$ cat src/rtl/calc_pkg.sv
// Shared constants, state type and key-map helpers for the calculator
// keypad controller and its evaluation datapath.
package calc_pkg;

    localparam int MAX_LEN_DEF = 16;

    localparam logic [7:0] CH_SPACE = 8'h20;
    localparam logic [7:0] CH_PLUS  = 8'h2B;
    localparam logic [7:0] CH_MINUS = 8'h2D;
    localparam logic [7:0] CH_MUL   = 8'h2A;
    localparam logic [7:0] CH_CLR   = 8'h43;
    localparam logic [7:0] CH_EQ    = 8'h3D;
    localparam logic [7:0] CH_BS    = 8'h42;

    typedef enum logic {
        IDLE,
        EVAL
    } state_t;

    // Row-major 4x4 keypad: "123+" / "456-" / "789*" / "C0=B".
    function automatic logic [7:0] key_char(input logic [1:0] row, input logic [1:0] col);
        logic [7:0] ch;
        case ({row, col})
            4'h0: ch = "1";
            4'h1: ch = "2";
            4'h2: ch = "3";
            4'h3: ch = CH_PLUS;
            4'h4: ch = "4";
            4'h5: ch = "5";
            4'h6: ch = "6";
            4'h7: ch = CH_MINUS;
            4'h8: ch = "7";
            4'h9: ch = "8";
            4'hA: ch = "9";
            4'hB: ch = CH_MUL;
            4'hC: ch = CH_CLR;
            4'hD: ch = "0";
            4'hE: ch = CH_EQ;
            default: ch = CH_BS;
        endcase
        return ch;
    endfunction

    function automatic logic is_digit(input logic [7:0] ch);
        return (ch >= "0") && (ch <= "9");
    endfunction

    function automatic logic is_op(input logic [7:0] ch);
        return (ch == CH_PLUS) || (ch == CH_MINUS) || (ch == CH_MUL);
    endfunction

    function automatic logic [15:0] apply_op(input logic [15:0] a, input logic [7:0] op,
                                             input logic [15:0] b);
        logic [15:0] r;
        case (op)
            CH_MINUS: r = a - b;
            CH_MUL:   r = a * b;
            default:  r = a + b;
        endcase
        return r;
    endfunction

endpackage

$ cat src/rtl/calc_eval.sv
// Character-at-a-time left-to-right accumulator; result is the value the
// expression would have if it ended at the current character.
module calc_eval
    import calc_pkg::*;
(
    input  logic        clk,
    input  logic        rst,
    input  logic        start,
    input  logic        valid,
    input  logic        last,
    input  logic [7:0]  ch,
    output logic [15:0] result,
    output logic        done
);

    logic [15:0] acc_q, acc_d;
    logic [15:0] opnd_q, opnd_d;
    logic [7:0]  op_q, op_d;

    always_ff @(posedge clk or posedge rst) begin
        if (rst) begin
            acc_q  <= '0;
            opnd_q <= '0;
            op_q   <= CH_PLUS;
        end else begin
            acc_q  <= acc_d;
            opnd_q <= opnd_d;
            op_q   <= op_d;
        end
    end

    always_comb begin
        acc_d  = acc_q;
        opnd_d = opnd_q;
        op_d   = op_q;
        if (start) begin
            acc_d  = '0;
            opnd_d = '0;
            op_d   = CH_PLUS;
        end else if (valid && !last) begin
            if (is_digit(ch)) begin
                opnd_d = opnd_q * 16'd10 + {12'd0, ch[3:0]};
            end else if (is_op(ch)) begin
                acc_d  = apply_op(acc_q, op_q, opnd_q);
                op_d   = ch;
                opnd_d = '0;
            end
        end
    end

    assign result = apply_op(acc_q, op_q, opnd_q);
    assign done   = valid & last;

endmodule

$ cat src/rtl/calc_ctrl.sv
// Keypad-side calculator controller: cursor, expression buffer, IDLE/EVAL
// FSM and the registered result shown on the LCD.
module calc_ctrl
    import calc_pkg::*;
#(
    parameter int MAX_LEN = MAX_LEN_DEF
) (
    input  logic                 clk_in,
    input  logic                 sys_rst,
    input  logic                 btn_up,
    input  logic                 btn_down,
    input  logic                 btn_left,
    input  logic                 btn_right,
    input  logic                 btn_ok,
    output logic [3:0]           cursor_x,
    output logic [3:0]           cursor_y,
    output logic [8*MAX_LEN-1:0] disp_str_flat,
    output logic [15:0]          result,
    output logic                 calc_done,
    output logic                 busy
);

    localparam int LW = $clog2(MAX_LEN + 1);

    state_t         state_q, state_d;
    logic [1:0]     row_q, row_d, col_q, col_d;
    logic [7:0]     buf_q [MAX_LEN];
    logic [7:0]     buf_d [MAX_LEN];
    logic [LW-1:0]  len_q, len_d, idx_q, idx_d;
    logic [15:0]    result_q, result_d;
    logic           done_q, done_d;

    logic [7:0]     key;
    logic [7:0]     eval_ch;
    logic           eval_start, eval_valid, eval_last, eval_done;
    logic [15:0]    eval_result;

    always_ff @(posedge clk_in or posedge sys_rst) begin
        if (sys_rst) begin
            state_q  <= IDLE;
            row_q    <= '0;
            col_q    <= '0;
            len_q    <= '0;
            idx_q    <= '0;
            result_q <= '0;
            done_q   <= 1'b0;
            for (int k = 0; k < MAX_LEN; k++) buf_q[k] <= CH_SPACE;
        end else begin
            state_q  <= state_d;
            row_q    <= row_d;
            col_q    <= col_d;
            len_q    <= len_d;
            idx_q    <= idx_d;
            result_q <= result_d;
            done_q   <= done_d;
            buf_q    <= buf_d;
        end
    end

    assign key = key_char(row_q, col_q);

    always_comb begin
        eval_ch = CH_SPACE;
        for (int k = 0; k < MAX_LEN; k++) begin
            if (LW'(k) == idx_q) eval_ch = buf_q[k];
        end
    end

    // Buttons only act in IDLE; EVAL walks idx from 0 to len, finishing on idx==len.
    always_comb begin
        state_d    = state_q;
        row_d      = row_q;
        col_d      = col_q;
        buf_d      = buf_q;
        len_d      = len_q;
        idx_d      = idx_q;
        result_d   = result_q;
        done_d     = done_q;
        eval_start = 1'b0;
        eval_valid = 1'b0;
        eval_last  = 1'b0;
        case (state_q)
            IDLE: begin
                if (btn_ok) begin
                    if (key == CH_EQ) begin
                        state_d    = EVAL;
                        idx_d      = '0;
                        eval_start = 1'b1;
                    end else if (key == CH_CLR) begin
                        for (int k = 0; k < MAX_LEN; k++) buf_d[k] = CH_SPACE;
                        len_d    = '0;
                        result_d = '0;
                        done_d   = 1'b0;
                    end else if (key == CH_BS) begin
                        done_d = 1'b0;
                        if (len_q != '0) begin
                            for (int k = 0; k < MAX_LEN; k++) begin
                                if (LW'(k) + LW'(1) == len_q) buf_d[k] = CH_SPACE;
                            end
                            len_d = len_q - LW'(1);
                        end
                    end else begin
                        done_d = 1'b0;
                        if (len_q < LW'(MAX_LEN)) begin
                            for (int k = 0; k < MAX_LEN; k++) begin
                                if (LW'(k) == len_q) buf_d[k] = key;
                            end
                            len_d = len_q + LW'(1);
                        end
                    end
                end else if (btn_up) begin
                    row_d = row_q - 2'd1;
                end else if (btn_down) begin
                    row_d = row_q + 2'd1;
                end else if (btn_left) begin
                    col_d = col_q - 2'd1;
                end else if (btn_right) begin
                    col_d = col_q + 2'd1;
                end
            end
            EVAL: begin
                eval_valid = 1'b1;
                eval_last  = (idx_q == len_q);
                if (eval_done) begin
                    result_d = eval_result;
                    done_d   = 1'b1;
                    state_d  = IDLE;
                end else begin
                    idx_d = idx_q + LW'(1);
                end
            end
            default: state_d = IDLE;
        endcase
    end

    calc_eval u_eval (
        .clk    (clk_in),
        .rst    (sys_rst),
        .start  (eval_start),
        .valid  (eval_valid),
        .last   (eval_last),
        .ch     (eval_ch),
        .result (eval_result),
        .done   (eval_done)
    );

    always_comb begin
        disp_str_flat = '0;
        for (int k = 0; k < MAX_LEN; k++) disp_str_flat[k*8 +: 8] = buf_q[k];
    end

    assign cursor_x  = {2'b00, col_q};
    assign cursor_y  = {2'b00, row_q};
    assign result    = result_q;
    assign calc_done = done_q;
    assign busy      = (state_q == EVAL);

endmodule

$ cat config.mk
export PLATFORM = asap7
export DESIGN_NAME = calc_ctrl
export DESIGN_NICKNAME = d
export VERILOG_FILES = /design/src/rtl/calc_pkg.sv /design/src/rtl/calc_eval.sv /design/src/rtl/calc_ctrl.sv
export SDC_FILE = /design/constraint.sdc
export NUM_CORES = 1
export LEC_CHECK = 0
export ABC_AREA = 1
export ABC_CLOCK_PERIOD_IN_PS = 810
export CAP_MARGIN = 5
export CORE_ASPECT_RATIO = 1.75
export CORE_UTILIZATION = 60
export CORNER = BC
export DETAILED_ROUTE_END_ITERATION = 6
export DONT_BUFFER_PORTS = 1
export PLACE_DENSITY = 0.84
export SLEW_MARGIN = 10
export SYNTH_ARGS = -nofsm -noshare
export SYNTH_HDL_FRONTEND = slang
export SYNTH_SLANG_ARGS = --single-unit
$ cat constraint.sdc
# times in ps, capacitances in fF
create_clock -name clk_in -period 810 [get_ports clk_in]
set_input_delay 40.5 -clock clk_in [delete_from_list [all_inputs] [get_ports clk_in]]
set_output_delay 40.5 -clock clk_in [all_outputs]
set_load 3 [all_outputs]
[After elaboration in Yosys (flattened, before gate mapping)]
Memory sizes are Yosys's and may differ from the RTL's.
Index checks and enable logic that the tools add are counted.
Cells by class
  equal/unequal tests: 64
  multiply operators: 2
  mux-type cells: 93
  reduce and logical (&&, ||, !) cells: 54
  $add $sub $neg: 10
  bitwise operators: 6
  order comparisons: 3
Operators with widths (number)
  two-way mux 128 bit: 4
  two-way mux 8 bit: 52
  two-way mux 16 bit: 12
  AND reduction 7 bit: 16
  == test 4 x 5 -> 1 bit (first input constant): 16
  case mux 16 bit (2 select lines): 2
  nonzero test 3 bit: 18
  inequality test 3 x 2 -> 1 bit (second input constant): 17
  == test 8 x 6 -> 1 bit (second input constant): 6
  == test 3 x 5 -> 1 bit (first input constant): 8
  two-way mux 5 bit: 7
  == test 2 x 5 -> 1 bit (first input constant): 4
  adder 16 bit: 1
  adder 16 x 4 -> 16 bit: 1
  == test 8 x 7 -> 1 bit (second input constant): 2
  multiplier 16 x 16 -> 16 bit: 1
  multiplier 16 x 3 -> 15 bit (second input constant): 1
  subtractor 16 bit: 1
  inequality test 2 bit (second input constant): 6
  AND reduction 3 bit: 4
  adder 5 x 1 -> 5 bit (second input constant): 2
  == test 1 x 5 -> 1 bit (first input constant): 2
  logical NOT 5 bit: 2
  case mux 5 bit (2 select lines): 1
  other kinds (22): 46
Storage, ports and cells
  output and inout port bits: 154
  word-level logic and storage cells: 259
  register bits after elaboration: 200
  memories kept: 1
  bits in read-only memories: 112
  input port bits: 7
Memories
  (name not given): words 16, bits a word 7, read ports 1, clocked after Yosys merged registers in 0, write ports 0, RTL line calc_pkg.sv:23  | case ({row, col})

[Logic depth before layout (Yosys ltp)]
Gate-level depths: netlist (run 1).
  word-level depth: 24
  depth in mapped cells: 27

[By module]
A second synthesis (run 1) with hierarchy kept.
Second synthesis, totals
  cells, all modules: 1852
  area, all modules: 222.578 µm²
By module, submodules not included
  calc_eval: cells an instance 1027, times used 1, area each 117.573 µm²
  calc_ctrl: cells an instance 825, times used 1, area each 105.005 µm²

[Worst setup path before layout (run 1)]
Ideal clock, no wire load.
  path kind: register to register
  start point: reg u_eval.opnd_q[1]
  end point: reg result_q[15], in the netlist result[15]
  setup time: 15.6 ps
  cell stages (with the launch flop): 25
  path slack: 227.5 ps
  clock period less this slack: 582.5 ps
  data arrival time: 566.8 ps
  required time: 794.4 ps
  path through: DFFASRHQNx1 > BUFx3 > BUFx2 > BUFx2 > NOR2x1 > FAx1 > INVx1 > FAx1 > NOR2x1 > FAx1 > INVx1 > FAx1 > INVx1 > FAx1 > OAI22x1 > OA21x2 > NAND2x1 > AO22x1 > AO21x1 > OA21x2 > MAJx2 > XOR2x2 > NOR2x1 > AOI21x1 > OAI21x1
Between the ends
  cells in the longest elaborated chain, start to end: 4
  elaborated cells on any way between the ends: 6
Ends and longest elaborated chain
  start: declaration: RTL line calc_eval.sv:17  | logic [15:0] opnd_q, opnd_d;
  start signal: assignment: RTL line calc_eval.sv:27  | opnd_q <= opnd_d;
  multiplier 16 x 16 -> 16 bit (tied with other cells): RTL line calc_pkg.sv:57  | CH_MUL: r = a * b;
  case mux 16 bit (2 select lines) (*): RTL line calc_pkg.sv:55  | case (op)
  two-way mux 16 bit (*): RTL line calc_ctrl.sv:124  | if (eval_done) begin
  case mux 16 bit (2 select lines) (*): RTL line calc_ctrl.sv:82  | case (state_q)
  end signal: assignment: RTL line calc_ctrl.sv:54  | result_q <= result_d;
  end: declaration: RTL line calc_ctrl.sv:30  | logic [15:0] result_q, result_d;
Mark *: on every way between the ends. The rest lies on a longest branch, timed or not. The select of a mux whose other input is x is not followed.
A chain may end at the register's enable or synchronous reset.

[Worst setup path in the final report (run 1)]
  start point: reg u_eval.opnd_q[3]
  end point: reg u_eval.acc_q[15]
Between the ends
  cells in the longest elaborated chain, start to end: 6
  elaborated cells on any way between the ends: 8
Ends and longest elaborated chain
  multiplier 16 x 16 -> 16 bit (tied with other cells): RTL line calc_pkg.sv:57
  case mux 16 bit (2 select lines) (*): RTL line calc_pkg.sv:55
  two-way mux 16 bit (*): RTL line calc_eval.sv:43  | end else if (is_op(ch)) begin
  two-way mux 16 bit (*): RTL line calc_eval.sv:41  | if (is_digit(ch)) begin
  two-way mux 16 bit (*): RTL line calc_eval.sv:40  | end else if (valid && !last) begin
  two-way mux 16 bit (*): RTL line calc_eval.sv:36  | if (start) begin
  end signal: assignment: RTL line calc_eval.sv:22  | acc_q <= '0;
  end signal: assignment: RTL line calc_eval.sv:26  | acc_q <= acc_d;
  end: declaration: RTL line calc_eval.sv:16  | logic [15:0] acc_q, acc_d;
Marks and branches as above.

==> results of run 1 <==
## worst max-delay path, cell delays in order, from the launching register on
cell and delay, ps:
DFFASRHQNx1_ASAP7_75t_R 107, NOR2x1_ASAP7_75t_R 33, FAx1_ASAP7_75t_R 37, INVx1_ASAP7_75t_R 14, FAx1_ASAP7_75t_R 51, NOR2x1_ASAP7_75t_R 22, FAx1_ASAP7_75t_R 35, INVx1_ASAP7_75t_R 14
FAx1_ASAP7_75t_R 33, INVx1_ASAP7_75t_R 15, FAx1_ASAP7_75t_R 83, OAI22x1_ASAP7_75t_R 20, OA21x2_ASAP7_75t_R 22, NAND2x1_ASAP7_75t_R 7, AO22x1_ASAP7_75t_R 22, AO21x1_ASAP7_75t_R 17
OA21x2_ASAP7_75t_R 16, MAJx2_ASAP7_75t_R 21, XOR2x2_ASAP7_75t_R 19, NOR2x1_ASAP7_75t_R 8, AOI21x1_ASAP7_75t_R 13, OAI21x1_ASAP7_75t_R 12
## Yosys cell counts, types with 7 or more instances
cell and n:
OAI21x1_ASAP7_75t_R 37, AOI22x1_ASAP7_75t_R 7, NOR2x1_ASAP7_75t_R 253, XNOR2x2_ASAP7_75t_R 17, OAI22x1_ASAP7_75t_R 22, AND2x2_ASAP7_75t_R 110
AO32x1_ASAP7_75t_R 9, BUFx2_ASAP7_75t_R 115, AO22x1_ASAP7_75t_R 27, AND3x1_ASAP7_75t_R 93, NAND3x1_ASAP7_75t_R 18, AOI21x1_ASAP7_75t_R 40
AOI221x1_ASAP7_75t_R 8, XOR2x2_ASAP7_75t_R 116, INVx1_ASAP7_75t_R 328, NAND2x1_ASAP7_75t_R 84, FAx1_ASAP7_75t_R 88, OA21x2_ASAP7_75t_R 23
DFFASRHQNx1_ASAP7_75t_R 151, AO21x1_ASAP7_75t_R 168
## power by group
group / total (mW) / internal, mW / switching [mW]
combinational: 2.11 / 0.867 / 1.24
sequential: 0.612 / 0.429 / 0.183
clock: 0.383 / 0.212 / 0.171
total: 3.11 / 1.51 / 1.60
## area by class of cell
cell class	instances	area, µm²	area share [%]
multi-input combinational	1164	132	57.6
sequential	151	57.2	25.0
timing repair buffer	13	1.50	0.656
tap	184	5.37	2.34
clock buffer	17	5.31	2.32
clock inverter	15	3.88	1.69
inverter	335	14.8	6.46
tie	203	8.88	3.88
## cell usage in the layout (no fill, tap or decap), drive strengths merged, types with 4 or more instances in the layout
| cell | n |
|---|---|
| XOR2 | 117 |
| TIEHI | 167 |
| XNOR2 | 17 |
| AOI221 | 8 |
| TIELO | 36 |
| AO21 | 168 |
| OAI21 | 37 |
| DFFASRHQN | 151 |
| AND3 | 94 |
| NAND2 | 88 |
| NAND3 | 19 |
| OR2 | 4 |
| OA21 | 23 |
| AOI21 | 40 |
| AOI22 | 7 |
| NOR2 | 255 |
| AO32 | 9 |
| CKINVDC | 9 |
| OA211 | 6 |
| OAI22 | 22 |
| INV | 341 |
| AND2 | 111 |
| BUF | 30 |
| FA | 88 |
| AO22 | 27 |
## metal layers
layer | up-vias | routed length [µm] | global-route usage, %
M1 | 5325 | - | -
M2 | 8409 | 1180 | 22.1
M3 | 1072 | 2950 | 33.8
M4 | 203 | 511 | 3.97
M5 | 2 | 299 | 5.60
M6 | 2 | 0 | 0
M7 | - | 1 | 0
## timing repair
action | 4_1_cts | 5_1_grt
setup buffers | 0 | 0
hold buffers | 7 | 0
hold endpoints to repair | 32 | 0
## metrics by stage
step / power (mW) / worst slack [ps] / cells / hold slack (ps)
after global placement: 2.68 / 176 / 2041 / 39.2
after detailed placement: 2.71 / 166 / 2042 / 39.4
after global routing: 3.19 / 135 / 2082 / 0.654
after floorplan: 2.49 / 228 / 1978 / 38.0
after CTS: 3.09 / 165 / 2081 / 1.70
final: 3.11 / 155 / 2082 / 2.25
## sequential cells by signal, indices dropped and copies added (netlist names)
signal         count
u_eval.opnd_q     16
idx_q              5
col_q              2
u_eval.acc_q      16
busy               1
len_q              5
row_q              2
u_eval.op_q        7
result            16
calc_done          1
disp_str_flat     80
## path summary, 6_finish.rpt
check / startpoint / endpoint / slack (ps) / depth (start not counted)
min in group asynchronous: sys_rst / u_eval.acc_q[15] / 7 / 4
hold / removal: btn_up / row_q[1] / 2 / 3
setup reg to reg: u_eval.opnd_q[3] / u_eval.acc_q[15] / 155 / 21
setup / recovery: u_eval.opnd_q[3] / u_eval.acc_q[15] / 155 / 21
max in group asynchronous: sys_rst / u_eval.op_q[1] / 700 / 6
hold reg to reg: result[10] / result[10] / 40 / 1
## kinds of logic (layout without fill, tap and decap cells)
group	Yosys count	after routing	share of synthesized area, %
AND/OR/NAND/NOR	586	586	25.2
buffers and inverters	460	380	11.4
AO/OA/AOI/OAI	354	354	18.0
flip-flops	151	151	26.8
XOR/XNOR	134	134	10.1
adder cells (fa/ha/maj)	90	90	8.54
other	2	203	0.0410
==> flow_summary.rst, run 1 <==
.. list-table::
   :header-rows: 1

   * - Metric
     - Value
   * - Netlist Area Pre-Place
     - 214 µm²
   * - # H-tree levels
     - 4
   * - Clock net sink count
     - 151
   * - Final layout net count
     - 1980
   * - Placer congestion estimate
     - 0.637
   * - Clk buf depth
     - 2
   * - Endpoint required time on the critical path
     - 851 ps
   * - Clock root buffer
     - BUFx8_ASAP7_75t_R
   * - Netlist cell types
     - 47
   * - First-pass detailed-route iteration total
     - 5
   * - Wirelength, routed
     - 4940 µm
   * - Die width
     - 16.3 µm
   * - Top flip-flop cell by instance count after synthesis
     - DFFASRHQNx1_ASAP7_75t_R
   * - Filler cell count
     - 1748
   * - Power density of the placed cells
     - 13600 nW/µm²
   * - IO Port Bufs
     - 0
   * - Die H
     - 27.0 µm
   * - First-pass GRT wire length
     - 7490 µm
   * - Fraction of final layout cells sized beyond drive strength 1
     - 18.1%
   * - Synthesis-to-layout area growth
     - 7.20%
   * - Number of storage elements in the synthesis netlist
     - 151
   * - Leakage component of the power
     - 129 nW
   * - Share of synthesized flip-flops with an asynchronous set or reset
     - 100%
   * - Core Util, Final
     - 64.9%
   * - Final number of max-transition violations
     - 0
   * - Initial cell density of the core
     - 60.5%
   * - Total count of hold-check failures in the final report
     - 0
   * - Floorplan core area
     - 353 µm²
   * - Largest net degree at the start of global routing
     - 122
   * - Largest area contributor in the netlist
     - DFFASRHQNx1_ASAP7_75t_R
   * - Fraction of synthesized cell area taken by the top area cell type
     - 26.8%
   * - Peak ir drop on the vdd network
     - 4320 µV
   * - Warning count from the yosys run
     - 1
   * - Number of nets with antenna violations after routing
     - 0
   * - Clock transition at the register clock pins on the worst setup and hold paths after CTS
     - 13 ps
   * - Latest clock arrival within the worst-skew pair
     - 66 ps
   * - Total placed instance area
     - 219 µm²
   * - Post-route design area
     - 229 µm²
   * - Type of the worst min-delay path
     - in2reg
   * - Element type at the critical path end
     - flop
   * - Worst slew pin tran
     - 198 ps
   * - Diode count
     - 0
   * - Total DRC errors in the routed layout
     - 0
   * - Clock Skew
     - 12.0 ps
   * - Setup repair after global routing missed its margin
     - false
   * - Mean post-synth cell area
     - 0.120 µm²
   * - Number of vias in the routed layout
     - 15000
   * - Result of the run
     - finished clean
   * - Global-route usage over all layers
     - 13.7%
   * - Max Clock Freq
     - 1.53 GHz
   * - TritonCTS clock tree
     - built
   * - Ports placed on the boundary
     - 161
   * - Clock period minus worst slack
     - 655 ps
   * - Proportion of synthesized chip area in sequential cells
     - 26.8%
   * - Standard-cell rows
     - 92
   * - Cells resized by post-CTS repair
     - 0
   * - Final worst path period share
     - 80.9%
   * - Vias per inst
     - 7.21
   * - TNS Setup
     - 0 ps
   * - Total CTS buffers
     - 17
   * - Arrival time reported for the critical path endpoint
     - 697 ps
   * - Via count of the first global-routing pass
     - 14400
   * - Iter 0 DRT Violations
     - 302
   * - Sum of net half-perimeters after detailed placement
     - 3960 µm
   * - Type of the worst setup path
     - reg2reg
   * - Final Setup Violations
     - 0
   * - Type of origin of the critical path
     - flop
   * - Max capacitance violation total
     - 0
   * - Mapped Cells
     - 1777
   * - Aggregate global routing overflow
     - 0
   * - DR WL/cell
     - 2.37 µm
   * - Die Outline Area
     - 438 µm²
   * - Maximum fanout along the worst path
     - 20
   * - Main area contributors after synthesis
     - DFFASRHQNx1_ASAP7_75t_R, NOR2x1_ASAP7_75t_R, XOR2x2_ASAP7_75t_R, FAx1_ASAP7_75t_R, AO21x1_ASAP7_75t_R
   * - Headroom to the max-slew limit
     - 38.2%
Note: power is estimated with default switching activity, not from simulation.
==> run 2: changes to the inputs <==
ABC_CLOCK_PERIOD_IN_PS = 580   (was 810)
CORE_UTILIZATION = 58   (was 60)
PLACE_DENSITY = 0.85   (was 0.84)
clock period = 580 ps   (was 810 ps; I/O delays follow)
==> run 2 against run 1 <==
  * Register-to-register slack got worse by 160 ps
  * Critical path type unchanged
  * Cell count increased by 5.1%
  * Count of clock-buffer cells in the layout stayed put
  * Worst hold slack better by 2.9 ps
  * Sequential share of layout area is 1.1 points lower
  * The flow now finishes with violations (negative setup slack)
==> flow_summary.rst, run 2 (synthesized netlist as in run 1, its figures left out) <==
.. list-table::
   :header-rows: 1

   * - Metric
     - Value
   * - Highest-count cells in the layout ignoring fill and taps
     - INVx1_ASAP7_75t_R, NOR2x1_ASAP7_75t_R, AO21x1_ASAP7_75t_R
   * - Maximum fanout along the worst path
     - 6 (-70%)
   * - Final number of max-transition violations
     - 0 (unchanged)
   * - Standard-cell rows
     - 93 (+1.1%)
   * - Final layout net count
     - 2085 (+5.3%)
   * - Leakage component of the power
     - 140 nW (+9.1%)
   * - Wirelength, routed
     - 5440 µm (+10%)
   * - Most common cell after layout, fill and taps aside
     - INVx1_ASAP7_75t_R
   * - Arrival time reported for the critical path endpoint
     - 626 ps (-70 ps)
   * - Diode count
     - 0 (unchanged)
   * - Type of the worst setup path
     - reg2reg
   * - Number of placed instances, taps included
     - 2084 (+2.1%)
   * - First-pass GRT wire length
     - 7890 µm (+5.4%)
   * - Critical-path top delay cell
     - DFFASRHQNx1_ASAP7_75t_R
   * - Clk buf depth
     - 2 (unchanged)
   * - IO Port Bufs
     - 0 (unchanged)
   * - Endpoint of the worst register-to-register path
     - u_eval.acc_q[15]
   * - Aggregate global routing overflow
     - 0 (unchanged)
   * - Fraction of final layout cells sized beyond drive strength 1
     - 22.8% (+4.7 points)
   * - Source of the worst register-to-register timing path
     - u_eval.opnd_q[1]
   * - Crit path buf inv count
     - 8 (+5)
   * - Headroom to the max-slew limit
     - 50.4% (+12 points)
   * - Die H
     - 27.4 µm (+1.6%)
   * - Number of nets with antenna violations after routing
     - 0 (unchanged)
   * - Clock root buffer
     - BUFx8_ASAP7_75t_R
   * - Type of the worst min-delay path
     - in2reg
   * - Most common cell on crit path
     - FAx1_ASAP7_75t_R
   * - Max Clock Freq
     - 1.71 GHz (+12%)
   * - Type of origin of the critical path
     - flop
   * - DR WL/cell
     - 2.48 µm (+4.6%)
   * - Hold_sp
     - btn_up
   * - Worst hold path stage count
     - 4 (+1)
   * - Total count of hold-check failures in the final report
     - 0 (unchanged)
   * - Global-route usage over all layers
     - 14.1% (+0.39 points)
   * - Latest clock arrival within the worst-skew pair
     - 65 ps (about the same)
   * - Via count of the first global-routing pass
     - 14900 (+3.5%)
   * - # H-tree levels
     - 4 (unchanged)
   * - Die width
     - 16.5 µm (+1.5%)
   * - Total CTS buffers
     - 17 (unchanged)
   * - Setup repair after global routing missed its margin
     - true
   * - TritonCTS clock tree
     - built
   * - Element type at the critical path end
     - flop
   * - Routed length on M4
     - 618 µm (+21%)
   * - Sum of net half-perimeters after detailed placement
     - 4130 µm (+4.2%)
   * - Power density of the placed cells
     - 19200 nW/µm² (+41%)
   * - Clock Skew
     - 9.68 ps (-2.29 ps)
   * - Clock transition at the register clock pins on the worst setup and hold paths after CTS
     - 12 ps (about the same)
   * - Endpoint required time on the critical path
     - 623 ps (-229 ps)
   * - Total DRC errors in the routed layout
     - 0 (unchanged)
   * - Worst slew pin tran
     - 159 ps (-38.9 ps)
   * - Synthesis-to-layout area growth
     - 12.0%
   * - Family of cells with the greatest summed delay on the critical path
     - adder cells
   * - Final worst setup slack
     - -3.76 ps (-158 ps)
   * - Length of routed M3 wiring
     - 3190 µm (+8.1%)
   * - Die Outline Area
     - 452 µm² (+3.1%)
   * - Filler cell count
     - 1617 (-7.5%)
   * - Delay of the slowest cell on the worst path
     - 49 ps (-59 ps)
   * - Floorplan core area
     - 363 µm² (+3.0%)
   * - Setup slack on the worst flop-to-flop path
     - -4 ps (-158 ps)
   * - Violated checks
     - negative setup slack
   * - Clock net sink count
     - 151 (unchanged)
   * - Result of the run
     - finished with violations
   * - Hold Path Sink
     - row_q[1]
   * - Max capacitance violation total
     - 0 (unchanged)
   * - Vias per inst
     - 7.31 (+1.4%)
   * - Tot Pwr
     - 4.58 mW (+48%)
   * - Final cell count without fillers
     - 2189 (+5.1%)
   * - Number of vias in the routed layout
     - 16000 (+6.6%)
   * - Final Setup Violations
     - 4 (+4)
   * - Ports placed on the boundary
     - 161 (unchanged)
   * - Placer congestion estimate
     - 0.663 (+4.1%)
   * - Final worst path period share
     - 101% (+20 points)
   * - Worst setup slack before clock tree synthesis
     - -7.29 ps (-173 ps)
   * - Number of flip-flops in the largest register
     - 80 (unchanged)
   * - Peak ir drop on the vdd network
     - 6640 µV (+53%)
   * - Post-route M2 wirelength
     - 1250 µm (+5.2%)
   * - Iter 0 DRT Violations
     - 371 (+23%)
   * - Core Util, Final
     - 65.8% (+0.90 points)
   * - Largest net degree at the start of global routing
     - 89 (-27%)
   * - First-pass detailed-route iteration total
     - 4 (-1)
   * - Clock period minus worst slack
     - 584 ps (-71.7 ps)
   * - Initial cell density of the core
     - 58.8% (-1.8 points)
   * - Number of cell instances on the worst register-to-register path
     - 26 (+24%)
-- run 2: routing by layer --
metal	global-route usage (%)	vias to the layer above	part of all wire [%]
M1	-	5532	-
M3	34.5	1409	59
M5	5.81	4	6.7
M4	4.14	249	11
M7	0.257	-	0.28
M6	0.0572	4	0.037
M2	22.7	8809	23
-- run 2: per-stage QoR --
stage | instance area [µm²] | hold slack (ps) | setup TNS, ps
5_1_grt | 239 | 3.21 | -78.7
2_1_floorplan | 222 | 38.0 | 0
3_5_place_dp | 223 | 39.3 | -14.5
6_report | 239 | 5.12 | -9.27
4_1_cts | 234 | 2.50 | 0
3_3_place_gp | 223 | 39.3 | -2.87
-- run 2: where the power goes --
part	internal, mW	switching [mW]
Clock	0.295	0.241
Combinational	1.36	1.95
Sequential	0.598	0.136
Total	2.26	2.33
-- run 2: how the worst max path moves through the flow --
stage | from | to | slack (ps) | depth (start not counted)
after floorplan | u_eval.opnd_q[2] | result[15] | 3 | 23
after global placement | u_eval.opnd_q[3] | result[15] | -2 | 22
after detailed placement | u_eval.opnd_q[3] | result[15] | -7 | 22
after CTS | u_eval.acc_q[6] | u_eval.acc_q[15] | 0.7 | 19
after global routing | u_eval.opnd_q[3] | u_eval.acc_q[15] | -21 | 25
final | u_eval.opnd_q[1] | u_eval.acc_q[15] | -4 | 26
-- run 2: layout make-up --
cell class                 count  area, µm²  share of cell area, %
tie                          203       8.88                   3.71
clock buffer                  17       5.31                   2.22
tap                          186       5.42                   2.27
multi-input combinational   1164        132                   55.3
inverter                     335       14.8                   6.20
timing repair buffer         118       11.2                   4.70
clock inverter                15       3.91                   1.63
sequential                   151       57.2                   23.9
-- run 2: what timing repair did --
| action | in CTS | in global routing |
|---|---|---|
| setup buffers | 17 | 39 |
| hold endpoints to repair | 13 | 53 |
| pin swaps | 6 | 43 |
| hold buffers | 11 | 4 |
| gates resized for setup | 2 | 17 |
| setup endpoints to repair | 4 | 6 |
-- run 2: tightest hold or removal path: stages --
cell and delay, ps:
OA21x2_ASAP7_75t_R 13, BUFx2_ASAP7_75t_R 13, NAND2x1_ASAP7_75t_R 6, XOR2x2_ASAP7_75t_R 18
==> run 3: changes to the inputs <==
GPL_ROUTABILITY_DRIVEN = 0   (was not set)
MAX_ROUTING_LAYER = M5   (was not set)
==> run 3 against run 2 <==
  * The run still ends with negative setup slack unresolved
  * Worst hold slack better by 0.12 ps
  * Die area stayed put
  * Global-route usage is 4.0 points higher
  * Critical endpoint is now result[15]
  * Largest cell class unchanged
  * Largest power group unchanged
  * Highest routed layer is now M5
==> flow_summary.rst, run 3 (synthesized netlist as in run 1, its figures left out) <==
.. list-table::
   :header-rows: 1

   * - Metric
     - Value
   * - Diode count
     - 0 (unchanged)
   * - Maximum fanout along the worst path
     - 12 (+6)
   * - Clock period minus worst slack
     - 584 ps (+0.624 ps)
   * - Global-route usage over all layers
     - 18.1% (+4.0 points)
   * - Source of the worst register-to-register timing path
     - u_eval.opnd_q[6]
   * - Latest clock arrival within the worst-skew pair
     - 62 ps (-3 ps)
   * - Setup repair after global routing missed its margin
     - true
   * - Power density of the placed cells
     - 19100 nW/µm² (-0.26%)
   * - Ports placed on the boundary
     - 161 (unchanged)
   * - First-pass detailed-route iteration total
     - 4 (unchanged)
   * - TritonCTS clock tree
     - built
   * - Endpoint of the worst register-to-register path
     - result[15]
   * - M4 track utilization from global routing
     - 4.06% (-0.080 points)
   * - Wirelength, routed
     - 5370 µm (-1.2%)
   * - Total DRC errors in the routed layout
     - 0 (unchanged)
   * - Number of vias in the routed layout
     - 15700 (-2.1%)
   * - Worst slew pin tran
     - 158 ps (-0.823 ps)
   * - Worst Hold Margin
     - 5.25 ps (+0.122 ps)
   * - Initial cell density of the core
     - 58.8% (unchanged)
   * - Clk buf depth
     - 2 (unchanged)
   * - Clock net sink count
     - 151 (unchanged)
   * - Largest net degree at the start of global routing
     - 89 (unchanged)
   * - Total CTS buffers
     - 17 (unchanged)
   * - Headroom to the max-slew limit
     - 50.6% (+0.26 points)
   * - Type of the worst setup path
     - reg2reg
   * - Violated checks
     - negative setup slack
   * - Sum of net half-perimeters after detailed placement
     - 4200 µm (+1.6%)
   * - Cell Int Power
     - 2.26 mW (+0.11%)
   * - Final number of max-transition violations
     - 0 (unchanged)
   * - Hold_sp
     - btn_up
   * - Arrival time reported for the critical path endpoint
     - 627 ps (about the same)
   * - Vias per inst
     - 7.18 (-1.8%)
   * - Final layout net count
     - 2078 (-0.34%)
   * - Final cell count without fillers
     - 2182 (-0.32%)
   * - Final worst path period share
     - 101% (+0.11 points)
   * - # H-tree levels
     - 4 (unchanged)
   * - Die Outline Area
     - 452 µm² (unchanged)
   * - Highest-count cells in the layout ignoring fill and taps
     - INVx1_ASAP7_75t_R, NOR2x1_ASAP7_75t_R, AO21x1_ASAP7_75t_R
   * - Aggregate global routing overflow
     - 0 (unchanged)
   * - Worst setup slack before clock tree synthesis
     - -5.96 ps (+1.33 ps)
   * - TNS Setup
     - -5.49 ps (+3.78 ps)
   * - Peak ir drop on the vdd network
     - 6720 µV (+1.2%)
   * - Global route hottest layer
     - M3
   * - Die H
     - 27.4 µm (unchanged)
   * - Setup slack on the worst flop-to-flop path
     - -4 ps (about the same)
   * - Final worst setup slack
     - -4.38 ps (-0.624 ps)
   * - Number of cell instances on the worst register-to-register path
     - 23 (-12%)
   * - Result of the run
     - finished with violations
   * - Type of origin of the critical path
     - flop
   * - Clock Skew
     - 8.10 ps (-1.58 ps)
   * - M3 global-route usage
     - 34.7% (+0.28 points)
   * - Iter 0 DRT Violations
     - 258 (-30%)
   * - IO Port Bufs
     - 0 (unchanged)
   * - Total count of hold-check failures in the final report
     - 0 (unchanged)
   * - Comb pwr share
     - 72.3% (about the same)
   * - Standard-cell rows
     - 93 (unchanged)
   * - Number of nets with antenna violations after routing
     - 0 (unchanged)
   * - Clock network fraction of design power
     - 11.5% (-0.2 points)
   * - DR WL/cell
     - 2.46 µm (-0.86%)
   * - Max Clock Freq
     - 1.71 GHz (-0.11%)
   * - Switch share
     - 50.5% (-0.27 points)
   * - Most common cell after layout, fill and taps aside
     - INVx1_ASAP7_75t_R
   * - Net load switching power
     - 2.30 mW (-0.97%)
   * - Die width
     - 16.5 µm (unchanged)
   * - Floorplan core area
     - 363 µm² (unchanged)
   * - Type of the worst min-delay path
     - in2reg
   * - Via count of the first global-routing pass
     - 14800 (-0.56%)
   * - Clock root buffer
     - BUFx8_ASAP7_75t_R
   * - First-pass GRT wire length
     - 7760 µm (-1.7%)
   * - Final Setup Violations
     - 2 (-2)
   * - Synthesis-to-layout area growth
     - 11.8%
   * - Hold Path Sink
     - row_q[1]
   * - Clock transition at the register clock pins on the worst setup and hold paths after CTS
     - 13 ps (+2 ps)
   * - M2 usage
     - 22.2% (-0.53 points)
   * - Max capacitance violation total
     - 0 (unchanged)
   * - Fraction of final layout cells sized beyond drive strength 1
     - 22.4% (-0.37 points)
   * - Number of placed instances, taps included
     - 2083 (-0.048%)
   * - Seq pwr share
     - 16.2% (+0.2 points)
   * - Leakage component of the power
     - 140 nW (-0.48%)
   * - Element type at the critical path end
     - flop
   * - Number of flip-flops in the largest register
     - 80 (unchanged)
   * - Endpoint required time on the critical path
     - 623 ps (about the same)
   * - Worst hold path stage count
     - 4 (unchanged)
-- run 3: critical path: stages (launching register included) --
cell                     delay [ps]
DFFASRHQNx1_ASAP7_75t_R          54
BUFx6f_ASAP7_75t_R               25
NOR2x1_ASAP7_75t_R               16
FAx1_ASAP7_75t_R                 44
INVx1_ASAP7_75t_R                17
FAx1_ASAP7_75t_R                 38
INVx1_ASAP7_75t_R                15
FAx1_ASAP7_75t_R                 46
INVx1_ASAP7_75t_R                13
FAx1_ASAP7_75t_R                 31
INVx1_ASAP7_75t_R                15
FAx1_ASAP7_75t_R                 31
INVx1_ASAP7_75t_R                15
FAx1_ASAP7_75t_R                 36
BUFx3_ASAP7_75t_R                18
XNOR2x2_ASAP7_75t_R              26
AO21x1_ASAP7_75t_R               16
AO21x1_ASAP7_75t_R               16
OA21x2_ASAP7_75t_R               15
MAJx2_ASAP7_75t_R                20
XOR2x2_ASAP7_75t_R               20
NOR2x1_ASAP7_75t_R                8
AOI21x1_ASAP7_75t_R              14
OAI21x1_ASAP7_75t_R              16
-- run 3: per-stage QoR --
stage,cell area (µm²),total power [mW],utilization (%)
floorplan,222,3.48,-
global placement,223,3.82,61.3
detailed placement,223,3.85,61.3
CTS,234,4.43,64.3
global route,239,4.68,65.7
finish,239,4.56,65.7
-- run 3: worst max-delay path by stage --
stage	startpoint	end	slack [ps]	depth (start not counted)
finish	u_eval.opnd_q[6]	result[15]	-4	23
global route	u_eval.opnd_q[6]	result[15]	-20	23
CTS	u_eval.opnd_q[1]	result[15]	2	22
detailed placement	u_eval.opnd_q[6]	u_eval.acc_q[15]	-6	22
global placement	u_eval.opnd_q[3]	result[15]	4	22
floorplan	u_eval.opnd_q[2]	result[15]	3	23
-- run 3: routing by layer --
metal | vias to the layer above | wire (µm) | share of wire [%]
M1 | 5520 | - | -
M2 | 8718 | 1270 | 24
M3 | 1208 | 3170 | 59
M4 | 224 | 560 | 10
M5 | 0 | 371 | 6.9
M6 | 0 | 0 | 0
M7 | - | 0 | 0
-- run 3: area by class of cell --
type | count | area [µm²]
Tap cell | 186 | 5.42
Tie cell | 203 | 8.88
Fill cell | 1611 | 125
Inverter | 335 | 14.9
Clock inverter | 13 | 3.66
Clock buffer | 19 | 5.72
Sequential cell | 151 | 57.2
Timing Repair Buffer | 111 | 10.7
Multi-Input combinational cell | 1164 | 132
-- run 3: power by group through the flow --
stage | Combinational, mW | Sequential, mW | Clock (mW)
after global placement | 3.06 | 0.755 | 0
final | 3.30 | 0.738 | 0.527
after floorplan | 2.79 | 0.692 | 0
after global routing | 3.40 | 0.745 | 0.541
after CTS | 3.16 | 0.746 | 0.527
after detailed placement | 3.10 | 0.759 | 0
-- run 3: repair_timing --
action | in CTS | in global routing
resized for setup | 0 | 15
endpoints found under the hold margin | 8 | 42
pin swaps | 4 | 18
setup buffers | 9 | 44
cloned | 0 | 0
hold buffers | 11 | 2
endpoints found under the setup margin | 2 | 4
